==> src/rtl/jtkiwi_shr_arb.sv <==
`default_nettype none
// ============================================================================
//  Module   : jtkiwi_shr_arb
//  Purpose  : Shares one synchronous 8 KB BRAM between the main and sub CPUs.
//             Round-robin on ties, one RAM access per chip-select assertion,
//             CPUs held off through active-low wait lines.
//  Revision : 1.0  initial release
// ============================================================================
module jtkiwi_shr_arb #(
    parameter int AW = 13,
    parameter int DW = 8
) (
    input  logic          clk,
    input  logic          rstn,
    input  logic          sub_en,
    input  logic          main_cs,
    input  logic          main_rnw,
    input  logic [AW-1:0] main_addr,
    input  logic [DW-1:0] main_din,
    output logic [DW-1:0] main_dout,
    output logic          main_wait_n,
    input  logic          sub_cs,
    input  logic          sub_rnw,
    input  logic [AW-1:0] sub_addr,
    input  logic [DW-1:0] sub_din,
    output logic [DW-1:0] sub_dout,
    output logic          sub_wait_n,
    output logic [AW-1:0] ram_addr,
    output logic [DW-1:0] ram_din,
    output logic          ram_we,
    input  logic [DW-1:0] ram_dout
);

    typedef enum logic [1:0] {
        ST_IDLE = 2'd0,
        ST_ACC  = 2'd1,
        ST_DATA = 2'd2
    } state_t;

    state_t        r_state;
    state_t        w_state_nxt;
    logic          w_load;

    logic          r_gnt_sub;   // CPU owning the access in flight
    logic          r_last_sub;  // most recent winner, loses the next tie
    logic          r_rd;        // access in flight is a read
    logic          r_done_m;
    logic          r_done_s;
    logic [AW-1:0] r_ram_addr;
    logic [DW-1:0] r_ram_din;
    logic          r_ram_we;
    logic [DW-1:0] r_main_dout;
    logic [DW-1:0] r_sub_dout;

    logic          w_pend_m;
    logic          w_pend_s;
    logic          w_cand_m;
    logic          w_cand_s;
    logic          w_win_sub;

    // A request is outstanding until its access completes; sub is masked by sub_en
    assign w_pend_m = main_cs & ~r_done_m;
    assign w_pend_s = sub_cs & ~r_done_s & sub_en;

    // Wait lines ignore sub_en so a disabled sub simply stalls
    assign main_wait_n = ~(main_cs & ~r_done_m);
    assign sub_wait_n  = ~(sub_cs & ~r_done_s);

    assign ram_addr  = r_ram_addr;
    assign ram_din   = r_ram_din;
    assign ram_we    = r_ram_we;
    assign main_dout = r_main_dout;
    assign sub_dout  = r_sub_dout;

    // Grant candidates: anyone in IDLE, only the other CPU while finishing in DATA
    always_comb begin
        w_cand_m = 1'b0;
        w_cand_s = 1'b0;
        if (r_state == ST_IDLE) begin
            w_cand_m = w_pend_m;
            w_cand_s = w_pend_s;
        end else if (r_state == ST_DATA) begin
            w_cand_m = w_pend_m & r_gnt_sub;
            w_cand_s = w_pend_s & ~r_gnt_sub;
        end
        w_win_sub = w_cand_s & (~w_cand_m | ~r_last_sub);
    end

    // Next-state logic; w_load marks an edge that starts a new access
    always_comb begin
        w_state_nxt = r_state;
        w_load      = 1'b0;
        case (r_state)
            ST_IDLE: begin
                if (w_cand_m | w_cand_s) begin
                    w_load      = 1'b1;
                    w_state_nxt = ST_ACC;
                end
            end
            ST_ACC: w_state_nxt = ST_DATA;
            ST_DATA: begin
                if (w_cand_m | w_cand_s) begin
                    w_load      = 1'b1;
                    w_state_nxt = ST_ACC;
                end else begin
                    w_state_nxt = ST_IDLE;
                end
            end
            default: w_state_nxt = ST_IDLE;
        endcase
    end

    // State register
    always_ff @(posedge clk or negedge rstn) begin
        if (!rstn) r_state <= ST_IDLE;
        else       r_state <= w_state_nxt;
    end

    // Grant capture, RAM port drive and read-data return
    always_ff @(posedge clk or negedge rstn) begin
        if (!rstn) begin
            r_gnt_sub   <= 1'b0;
            r_last_sub  <= 1'b1;
            r_rd        <= 1'b0;
            r_ram_addr  <= '0;
            r_ram_din   <= '0;
            r_ram_we    <= 1'b0;
            r_main_dout <= '0;
            r_sub_dout  <= '0;
        end else begin
            r_ram_we <= 1'b0;
            if (r_state == ST_DATA && r_rd) begin
                if (r_gnt_sub) r_sub_dout  <= ram_dout;
                else           r_main_dout <= ram_dout;
            end
            if (w_load) begin
                r_gnt_sub  <= w_win_sub;
                r_last_sub <= w_win_sub;
                r_rd       <= w_win_sub ? sub_rnw  : main_rnw;
                r_ram_we   <= w_win_sub ? ~sub_rnw : ~main_rnw;
                r_ram_addr <= w_win_sub ? sub_addr : main_addr;
                r_ram_din  <= w_win_sub ? sub_din  : main_din;
            end
        end
    end

    // Completion flags: set when the owner's access finishes, cleared whenever cs is low
    always_ff @(posedge clk or negedge rstn) begin
        if (!rstn) begin
            r_done_m <= 1'b0;
            r_done_s <= 1'b0;
        end else begin
            if (!main_cs)
                r_done_m <= 1'b0;
            else if (r_state == ST_DATA && !r_gnt_sub)
                r_done_m <= 1'b1;
            if (!sub_cs)
                r_done_s <= 1'b0;
            else if (r_state == ST_DATA && r_gnt_sub)
                r_done_s <= 1'b1;
        end
    end

endmodule
`default_nettype wire

==> config.mk <==
export PLATFORM = asap7
export DESIGN_NAME = jtkiwi_shr_arb
export DESIGN_NICKNAME = d
export VERILOG_FILES = /design/src/rtl/jtkiwi_shr_arb.sv
export SDC_FILE = /design/constraint.sdc
export NUM_CORES = 1
export LEC_CHECK = 0
export BUFFER_PORTS_ARGS = -buffer_cell BUFx2_ASAP7_75t_R
export CORE_UTILIZATION = 30
export CORNER = BC
export DETAILED_ROUTE_END_ITERATION = 6
export REMOVE_ABC_BUFFERS = 1
export SYNTH_ARGS = -nofsm -noshare
export SYNTH_HDL_FRONTEND = slang
export SYNTH_SLANG_ARGS = --single-unit
==> constraint.sdc <==
# times in ps, capacitances in fF
create_clock -name clk -period 262 [get_ports clk]
set_clock_uncertainty 20 [all_clocks]
set_input_delay 26.2 -clock clk [delete_from_list [all_inputs] [get_ports clk]]
set_output_delay 26.2 -clock clk [all_outputs]
set_load 3 [all_outputs]
# Word-level counts from Yosys, hierarchy flattened
# Cells that the tools add are included.
[word_totals] elab_cells=59 out_inout_bits=40 inputBits=57 register_bits=45
[op_classes] bitwise=17 n_eq_ne=5 muxes=18 reduce_logical=8
[ops] cell="$mux W1" n=14
[ops] cell="$mux W13" n=1
[ops] cell="$not A1 Y1" n=9
[ops] cell="$mux W8" n=1
[ops] cell="$and A1 B1 Y1" n=6
[ops] cell="$ne A2 B1 Y1 const B" n=3
[ops] cell="$pmux W2 S3" n=1
[ops] cell="$reduce_and A2 Y1" n=2
[ops] cell="$logic_and A1 B1 Y1" n=3
[ops] cell="$eq A2 B1 Y1 const B" n=1
[ops] cell="$eq A2 B2 Y1 const B" n=1
[ops] cell="$logic_not A2 Y1" n=1
[ops] cell="$mux W2" n=1
[ops] cell="$or A1 B1 Y1" n=2
[ops] cell="$reduce_or A2 Y1" n=1
[ops] cell="$logic_not A1 Y1" n=1

# Logic depth before layout (Yosys ltp)
# Gate-level depths: netlist of run 1.
[depth] ltp_word=10 mapped_depth=6 ltp_nobuf=5

# Least setup slack after synthesis of run 1
# No wires, ideal clock.
[synth_path] path_type="reg-to-reg" start="register r_state[0]" end="register r_ram_addr[0], in the netlist ram_addr[0]" synth_period_minus_slack_ps=194.2 setup_time_ps=14.8 arrival_time_ps=159.3 required_ps=227.2 slack_ps=67.8 stages_incl_launch_ff=6 path_cell_list="DFFASRHQNx1 AND4x2 NAND3x1 NAND2x2 BUFx6f OA222x2"
[synth_via] elab_chain_len=7 word_cells_on_any_way=14
[synth_rtl] element="start, declared" line_no="40" text="state_t r_state;"
[synth_rtl] element="start signal, assigned" line_no="116" text="else r_state <= w_state_nxt;"
[synth_rtl] element="$eq A2 B2 Y1" line_no="82, 93"
[synth_rtl] element="$mux W1" line_no="82" text="end else if (r_state == ST_DATA) begin"
[synth_rtl] element="$mux W1" line_no="79" text="if (r_state == ST_IDLE) begin"
[synth_rtl] element="$not A1 Y1" line_no="86" text="w_win_sub = w_cand_s & (~w_cand_m | ~r_last_sub);"
[synth_rtl] element="$or A1 B1 Y1" line_no="86"
[synth_rtl] element="$and A1 B1 Y1" line_no="86"
[synth_rtl] element="$mux W13" line_no="141" text="r_ram_addr <= w_win_sub ? sub_addr : main_addr;"
[synth_rtl] element="end signal, assigned" line_no="141"
[synth_rtl] element="end, declared" line_no="49" text="logic [AW-1:0] r_ram_addr;"
# Parallel ways exist; a longest one is shown, timed or not.
# A chain may end at the register's enable or synchronous reset.

# Worst setup path in the final report of run 1
# Same ends and word-level chain as after synthesis.

==> impl_metrics.py, run 1 <==
metrics = {
    "status": {
        "status": "complete, no violations",
    },
    "route": {
        "drc": 0,
        "ant_nets": 0,
        "first_pass_iters": 4,
        "avgViaCountPerCell": 5.49,
        "wl_per_cell_um": 1.57,
        "vias": 2851,
        "drtIter0Drc": 60,
        "finalWirelength_um": 815,
    },
    "grt": {
        "use_m3_pct": 12.1,
        "grt_pass1_vias": 2638,
        "m4_usage_pct": 4.20,
        "overflow": 0,
        "m2_usage_pct": 14.8,
        "grt_use_total_pct": 6.69,
        "grt_start_max_net_pins": 28,
        "grt_busiest_layer": "M2",
        "grt_first_pass_wirelength_mm": 1.26,
    },
    "die": {
        "initial_utilization_pct": 30.9,
        "dieArea_um2": 143,
        "core_area_um2": 96.6,
        "die_h_um": 12.0,
        "rows": 36,
        "ioPinCount": 97,
        "die_w_um": 12.0,
    },
    "clocking": {
        "cts_tree": "done",
        "cts_root_buf": "BUFx2",
        "h-tree-depth": 2,
        "path_clk_slew_ps": 31,
        "cts-buffers-inserted": 5,
        "clockBufferDepth": 2,
        "cts_setup_buffers": 0,
        "cts-resized-gates": 0,
        "cts.sinks": 45,
        "insertion_delay_ps": 42,
    },
    "synth": {
        "synth.distinct_cells": 23,
        "yosysTopAreaCellShare_pct": 57.2,
        "synth_seq_cells": 45,
        "ys_top_cells_by_area": "DFFASRHQNx1 (57%), OA222x2 (12%), INVx1 (6.7%)",
        "postSynthCellCount": 181,
        "yosysWarnings": 1,
        "synth.largest_area_cell": "DFFASRHQNx1",
        "syn_avg_cell_area_um2": 0.165,
        "synth_area_um2": 29.8,
        "seq_area_frac_synth_pct": 57.2,
    },
    "place": {
        "gp_congestion": 0.533,
        "hpwlAfterDp_um": 492,
        "dp_cells": 384,
        "port_buffers": 96,
    },
    "sta": {
        "slew_violations": 0,
        "rsz0062_at_grt": "no",
        "period_share_pct": 91.6,
        "max_freq_ghz": 4.17,
        "slew_headroom_pct": 66.7,
        "fin_tns_setup_ps": 0,
        "hold_viol": 0,
        "tightest_slew_ps": 107,
        "setup_viol": 0,
        "period_minus_slack_ps": 240,
    },
    "final_layout": {
        "diodes": 0,
        "fin_cells": 519,
        "drive_above_1_share_pct": 61.5,
        "nets": 503,
        "final_cell_mix": "BUFx2 (228), INVx1 (46), DFFASRHQNx1 (45), TIEHIx1 (45), OA222x2 (21)",
        "area_delta_synth_final_pct": 66.9,
        "final_common_cell": "BUFx2",
    },
    "run": {
        "max_cap_violations": 0,
    },
    "worst_setup_path": {
        "cp_slowest_cell": "DFFASRHQNx1",
        "endpoint_kind": "flip-flop",
        "path_cells": "AND4x2, NAND3x1, NAND2x2, OA222x2, BUFx2",
        "path_class": "flip-flop to flip-flop",
        "critical_path_required_ps": 269,
        "worst_path_largest_cell_delay_ps": 58,
        "crit_arrival_ps": 248,
        "critPathTopFamily": "simple AND/OR/NAND/NOR gates",
        "crit_path_start_kind": "flip-flop",
        "worstPathMaxFanout": 23,
        "path_buf_inv": 1,
    },
    "hold_path": {
        "hold_path.class": "input pin to flip-flop",
    },
    "power_and_ir_drop": {
        "leakagePower_nw": 22.8,
        "ir_drop_uv": 7510,
        "p_per_area_nw_per_um2": 29400,
    },
}
-- synthesized netlist by cell type, drive strengths merged --
master	count
AND2	2
AND3	4
AND4	2
AO21	8
AO221	1
AOI21	2
BUF	10
DFFASRHQN	45
INV	47
NAND2	11
NAND3	1
NOR2	9
OA21	12
OA211	1
OA222	21
OAI22	1
OR2	2
OR4	1
TIEHI	1
-- cell families (layout without fill, tap and decap cells) --
logic type	count (synthesis)	in the layout	share of synthesized area, %
other cells	1	45	0.147
flops	45	45	57.2
compound gates	46	46	20.9
buf+inv	57	279	11.5
simple gates	32	32	10.3
-- repair_timing --
| item | in CTS | in global routing |
|---|---|---|
| setup endpoints to repair | 0 | 0 |
| hold endpoints to repair | 71 | 24 |
| hold buffers | 101 | 26 |
-- per-stage QoR --
step           worst slack, ps  total power, mW  cell area (um2)  util (%)  hold slack (ps)
6_report                  22.0             1.46             49.8      51.6             1.94
5_1_grt                   15.9             1.52             49.8      51.6            0.104
4_1_cts                   28.6             1.45             47.9      49.6            -9.40
3_5_place_dp              45.3             1.16             39.6      41.0             15.1
3_3_place_gp              48.2             1.16             39.6      41.0             15.2
2_1_floorplan             61.2            0.975             30.4         -            -19.6
-- tightest hold or removal path, stage by stage --
cell and delay (ps):
BUFx2 10, BUFx2 12, BUFx2 13, AO21x1 15
-- power by group --
| part | internal [mW] | leakage (nW) | switching, mW | total (mW) |
|---|---|---|---|---|
| Sequential | 0.438 | 5.33 | 0.0705 | 0.508 |
| Clock | 0.0861 | 0.750 | 0.0819 | 0.168 |
| Combinational | 0.418 | 16.7 | 0.371 | 0.789 |
-- state kept, by name, indices dropped and copies added, names as in the netlist --
signal,cells
r_done_s,1
ram_din,8
ram_addr,13
r_done_m,1
sub_dout,8
r_rd,1
ram_we,1
main_dout,8
r_last_sub,1
r_gnt_sub,1
r_state,2
-- area by class of cell --
cell class / instances / area [um2]
fillers: 504 / 46.8
flip-flops and latches: 45 / 17.1
repair buffers: 224 / 16.3
multi-input cells: 78 / 9.30
inverters: 47 / 2.10
well taps: 72 / 2.10
tie cells: 45 / 1.97
clock buffers: 8 / 0.948
-- metal layers --
| layer | vias to the layer above | routed length (um) |
|---|---|---|
| M1 | 1093 | - |
| M2 | 1526 | 313 |
| M3 | 201 | 372 |
| M4 | 31 | 102 |
| M5 | 0 | 27 |
| M6 | 0 | 0 |
| M7 | - | 0 |
-- final timing paths --
kind	from	end	slack, ps	depth (start not counted)
worst min register to register	r_last_sub$_DFFE_PN1P_	r_last_sub$_DFFE_PN1P_	26	1
max in group asynchronous	rstn	ram_din[7]$_DFFE_PN0P_	171	5
min in group asynchronous	rstn	r_last_sub$_DFFE_PN1P_	3	5
worst max register to register	r_state[0]$_DFFE_PN0P_	ram_addr[0]$_DFFE_PN0P_	22	5
worst max-delay path	r_state[0]$_DFFE_PN0P_	ram_addr[0]$_DFFE_PN0P_	22	5
worst min-delay path	ram_dout[6]	sub_dout[6]$_DFFE_PN0P_	2	4
(Power assumes the default switching activity.)
==> run 2, diff against run 1 <==
- TNS_END_PERCENT: unset -> 30
- clock period: 262 -> 285 ps (I/O delays scaled with it)
==> impl_metrics.py, run 2 (synthesis results as in run 1) <==
metrics = {
    "worst_setup_path": {
        "r2r_cells": 5,
        "rr_endpoint": "ram_din[3]$_DFFE_PN0P_",
        "r2r_slack_ps": 45,
        "path_class": "flip-flop to flip-flop",
        "r2r-start": "r_state[0]$_DFFE_PN0P_",
        "critical_path_required_ps": 294,
        "crit_arrival_ps": 249,
        "crit_path_start_kind": "flip-flop",
        "worstPathMaxFanout": 23,
        "endpoint_kind": "flip-flop",
    },
    "grt": {
        "grt_first_pass_wirelength_mm": 1.23,
        "grt_use_total_pct": 6.53,
        "overflow": 0,
        "grt_start_max_net_pins": 28,
        "grt_pass1_vias": 2587,
    },
    "route": {
        "drtIter0Drc": 49,
        "vias": 2774,
        "avgViaCountPerCell": 5.43,
        "wl_per_cell_um": 1.54,
        "first_pass_iters": 3,
        "drc": 0,
        "finalWirelength_um": 789,
        "ant_nets": 0,
    },
    "clocking": {
        "cts_hold_buf": 101,
        "cts_setup_buffers": 0,
        "h-tree-depth": 2,
        "cts-buffers-inserted": 5,
        "cts-resized-gates": 0,
        "cts_tree": "done",
        "insertion_delay_ps": 42,
        "path_clk_slew_ps": 33,
        "cts_root_buf": "BUFx2",
        "cts.sinks": 45,
        "clockBufferDepth": 2,
    },
    "die": {
        "initial_utilization_pct": 30.9,
        "core_area_um2": 96.6,
        "dieArea_um2": 143,
        "die_w_um": 12.0,
        "die_h_um": 12.0,
        "rows": 36,
        "ioPinCount": 97,
    },
    "power_and_ir_drop": {
        "p_per_area_nw_per_um2": 27000,
        "leakagePower_nw": 22.4,
        "ir_drop_uv": 5870,
    },
    "final_layout": {
        "nets": 495,
        "final_core_util_pct": 51.0,
        "diodes": 0,
        "largest_register_ffs": 13,
        "area_delta_synth_final_pct": 64.9,
        "stdcell_area_um2": 49.2,
        "drive_above_1_share_pct": 60.8,
        "final_cell_mix": "BUFx2 (220), INVx1 (46), DFFASRHQNx1 (45), TIEHIx1 (45), OA222x2 (21)",
        "num-fill-cells": 488,
        "final_common_cell": "BUFx2",
    },
    "hold_path": {
        "hp-start": "ram_dout[6]",
        "min_delay_worst_endpoint": "sub_dout[6]$_DFFE_PN0P_",
        "min_path_cells": 4,
        "hold_path.class": "input pin to flip-flop",
    },
    "sta": {
        "slew_violations": 0,
        "hold_viol": 0,
        "period_share_pct": 84.2,
        "period_minus_slack_ps": 240,
        "slew_headroom_pct": 67.2,
        "setup_viol": 0,
        "tightest_slew_ps": 105,
        "fin_tns_setup_ps": 0,
        "rsz0062_at_grt": "no",
        "max_freq_ghz": 4.17,
    },
    "run": {
        "max_cap_violations": 0,
    },
    "place": {
        "port_buffers": 96,
        "gp_congestion": 0.533,
        "hpwlAfterDp_um": 494,
        "placed_area_um2": 39.6,
    },
    "status": {
        "status": "complete, no violations",
    },
}
## run 2: cell types whose count changed in the layout (fill, tap and decap cells not counted)
cell | previous run | this run
BUFx12 | 1 | 2
BUFx2 | 228 | 220
INVx4 | 1 | 2
BUFx8 | 2 | 0
## run 2: worst max path at each step
stage                                      start                 endpoint  slack [ps]
final                     r_state[0]$_DFFE_PN0P_   ram_din[3]$_DFFE_PN0P_          45
after global routing      r_state[0]$_DFFE_PN0P_   ram_din[7]$_DFFE_PN0P_          39
after CTS                 r_state[0]$_DFFE_PN0P_  ram_addr[1]$_DFFE_PN0P_          51
after detailed placement  r_state[0]$_DFFE_PN0P_  ram_addr[9]$_DFFE_PN0P_          70
after global placement    r_state[0]$_DFFE_PN0P_  ram_addr[5]$_DFFE_PN0P_          71
after floorplan           r_state[0]$_DFFE_PN0P_  ram_addr[0]$_DFFE_PN0P_          84
## run 2: cell type report
cell class	count	area, um2	area share, %
tie cells	45	1.97	4.00
inverters	47	2.10	4.27
repair buffers	216	15.8	32.0
multi-input cells	78	9.30	18.9
clock inverters	1	0.0875	0.178
well taps	72	2.10	4.27
flip-flops and latches	45	17.1	34.7
clock buffers	7	0.831	1.69
## run 2: where the power goes
group	switching (mW)	internal (mW)
registers	0.0634	0.402
logic	0.338	0.372
clock network	0.0804	0.0740
total	0.482	0.849
## run 2: per-layer routing
layer	GRT usage [%]	share of wire [%]	vias to the layer above	wire, um
M4	4.37	13	33	105
M5	1.66	3.0	0	24
M2	14.0	38	1463	301
M3	12.2	45	201	357
M1	-	-	1077	-
M6	0	0	0	0
M7	0	0	-	0
## run 2: through the flow
stage               worst slack [ps]  hold slack (ps)  instances  power [mW]
finish                          44.9             2.69        511        1.33
global route                    39.5            0.222        511        1.38
CTS                             51.3            -7.68        493        1.32
detailed placement              69.7             17.4        384        1.07
global placement                71.2             17.5        384        1.07
floorplan                       84.2            -17.3        215       0.896
## run 2: critical path, stage by stage (launching register included)
cell and delay, ps:
DFFASRHQNx1 57, AND4x2 40, NAND3x1 15, NAND2x2 34, OA222x2 39, BUFx2 13
==> run 3, diff against run 2 <==
- ABC_AREA: unset -> 1
- clock period: 285 -> 240 ps (I/O delays scaled with it)
==> impl_metrics.py, run 3 <==
metrics = {
    "worst_setup_path": {
        "worstSetupStartpoint": "r_state[0]$_DFFE_PN0P_",
        "path_cells": "OAI21x1, NOR2x2, BUFx3, NAND3x1, BUFx2, NAND3x1, BUFx2",
        "r2r-start": "r_state[0]$_DFFE_PN0P_",
        "critPathTopFamily": "flip-flops",
        "crit_arrival_ps": 237,
        "crit_path_start_kind": "flip-flop",
        "path_buf_inv": 3,
        "critical_path_required_ps": 250,
        "worst_path_largest_cell_delay_ps": 64,
        "worstPathMaxFanout": 9,
        "cp_slowest_cell": "DFFASRHQNx1",
        "endpoint_kind": "flip-flop",
        "path_class": "flip-flop to flip-flop",
    },
    "synth": {
        "synth_ff_type": "DFFASRHQNx1",
        "synth.distinct_cells": 25,
        "synth_area_um2": 43.3,
        "synthArstFlopShare_pct": 100,
        "syn_avg_cell_area_um2": 0.142,
        "yosysWarnings": 1,
        "synth_seq_cells": 45,
        "synth_common_cells": "INVx1 (75), DFFASRHQNx1 (45), NAND3x1 (37)",
        "seq_area_frac_synth_pct": 39.4,
        "yosysTopAreaCellShare_pct": 39.4,
        "synth_most_common_cell": "INVx1",
        "ys_top_cells_by_area": "DFFASRHQNx1 (39%), NAND3x1 (14%), INVx1 (7.6%)",
        "synth.largest_area_cell": "DFFASRHQNx1",
        "postSynthCellCount": 305,
    },
    "grt": {
        "overflow": 0,
        "grt_pass1_vias": 3434,
        "grt_first_pass_wirelength_mm": 1.59,
        "grt_start_max_net_pins": 28,
        "grt_use_total_pct": 6.28,
    },
    "hold_path": {
        "hp-start": "main_addr[8]",
        "hold_path.class": "input pin to flip-flop",
    },
    "sta": {
        "rsz0062_at_grt": "no",
        "hold_viol": 1,
        "fin_tns_setup_ps": 0,
        "slew_violations": 0,
        "period_share_pct": 94.5,
        "setup_viol": 0,
        "period_minus_slack_ps": 227,
        "fin_hold_ws_ps": -0.365,
        "tightest_slew_ps": 110,
        "slew_headroom_pct": 65.7,
        "max_freq_ghz": 4.41,
    },
    "die": {
        "core_area_um2": 142,
        "rows": 44,
        "die_h_um": 14.0,
        "initial_utilization_pct": 30.5,
        "die_w_um": 14.0,
        "dieArea_um2": 196,
        "ioPinCount": 97,
    },
    "route": {
        "drtIter0Drc": 44,
        "drc": 0,
        "avgViaCountPerCell": 5.33,
        "vias": 3536,
        "wl_per_cell_um": 1.50,
        "first_pass_iters": 3,
        "finalWirelength_um": 995,
        "ant_nets": 0,
    },
    "status": {
        "status": "complete, but fails checks",
        "violations": "negative hold slack",
    },
    "final_layout": {
        "largest_register_ffs": 13,
        "final_cell_mix": "BUFx2 (221), INVx1 (75), DFFASRHQNx1 (45), TIEHIx1 (45), NAND3x1 (37)",
        "area_delta_synth_final_pct": 48.8,
        "multiInputGateArea_um2": 20.8,
        "num-fill-cells": 702,
        "drive_above_1_share_pct": 47.7,
        "nets": 631,
        "diodes": 0,
        "final_common_cell": "BUFx2",
        "seq_area_um2": 17.1,
        "stdcell_area_um2": 64.4,
    },
    "clocking": {
        "cts_tree": "done",
        "cts_setup_buffers": 0,
        "cts_root_buf": "BUFx4",
        "cts.sinks": 45,
        "insertion_delay_ps": 43,
        "path_clk_slew_ps": 19,
        "cts-buffers-inserted": 5,
        "h-tree-depth": 2,
        "clockBufferDepth": 2,
    },
    "place": {
        "port_buffers": 96,
        "hpwlAfterDp_um": 699,
        "placed_area_um2": 54.3,
        "gp_congestion": 0.550,
    },
    "power_and_ir_drop": {
        "leakagePower_nw": 32.4,
        "ir_drop_uv": 6100,
        "p_per_area_nw_per_um2": 29900,
    },
    "run": {
        "max_cap_violations": 0,
    },
}
## run 3: tightest hold or removal path, delay by kind of cell
family,cells,cell delay (ps)
buffers and inverters,3,31
and+or+nand+nor,2,14
AOI/OAI and AO/OA,1,6
## run 3: cells by family (layout without fill, tap and decap cells)
group / Yosys count / after routing / share of synthesized area, %
AO/OA/AOI/OAI: 46 / 46 / 11.1
buffers and inverters: 94 / 320 / 12.4
flip-flops: 45 / 45 / 39.4
other: 1 / 45 / 0.101
AND/OR/NAND/NOR: 119 / 119 / 37.0
## run 3: routing by layer
| metal | vias to the layer above | GRT usage [%] | wire, um |
|---|---|---|---|
| M1 | 1401 | - | - |
| M2 | 1884 | 14.0 | 380 |
| M3 | 214 | 12.8 | 481 |
| M4 | 37 | 2.36 | 105 |
| M5 | 0 | 1.25 | 27 |
| M6 | 0 | 0 | 0 |
| M7 | - | 0 | 0 |
## run 3: worst paths after layout
path / cells past startpoint / to / slack [ps]
max: 7 / ram_addr[6]$_DFFE_PN0P_ / 13
min: 6 / ram_addr[8]$_DFFE_PN0P_ / -0.4
max reg2reg: 7 / ram_addr[6]$_DFFE_PN0P_ / 13
min reg2reg: 2 / main_dout[1]$_DFFE_PN0P_ / 28
max in group asynchronous: 6 / ram_din[5]$_DFFE_PN0P_ / 143
min in group asynchronous: 6 / r_last_sub$_DFFE_PN1P_ / 12
## run 3: where the power goes
part | internal (mW) | switching (mW)
combinational | 0.512 | 0.678
sequential | 0.474 | 0.0588
clock | 0.111 | 0.0911
total | 1.10 | 0.828
## run 3: stage by stage
step	util, %	power [mW]	setup WS [ps]	instances	hold slack (ps)
after floorplan	-	1.32	-29.9	334	-21.8
after global placement	38.3	1.59	34.6	531	17.6
after detailed placement	38.3	1.60	32.6	531	18.0
after CTS	44.7	1.93	14.0	648	-3.67
after global routing	45.4	2.00	8.72	663	0.453
final	45.4	1.93	13.1	663	-0.365
## run 3: what timing repair did
item,in CTS,in global routing
hold endpoints to repair,69,15
hold buffers,109,15
gates resized for setup,0,0
## run 3: area by class of cell
type | count | area share (%)
Clock buffer | 8 | 1.63
Inverter | 79 | 5.48
Multi-Input combinational cell | 165 | 32.3
Sequential cell | 45 | 26.5
Tap cell | 88 | 3.98
Tie cell | 45 | 3.06
Timing Repair Buffer | 233 | 27.0
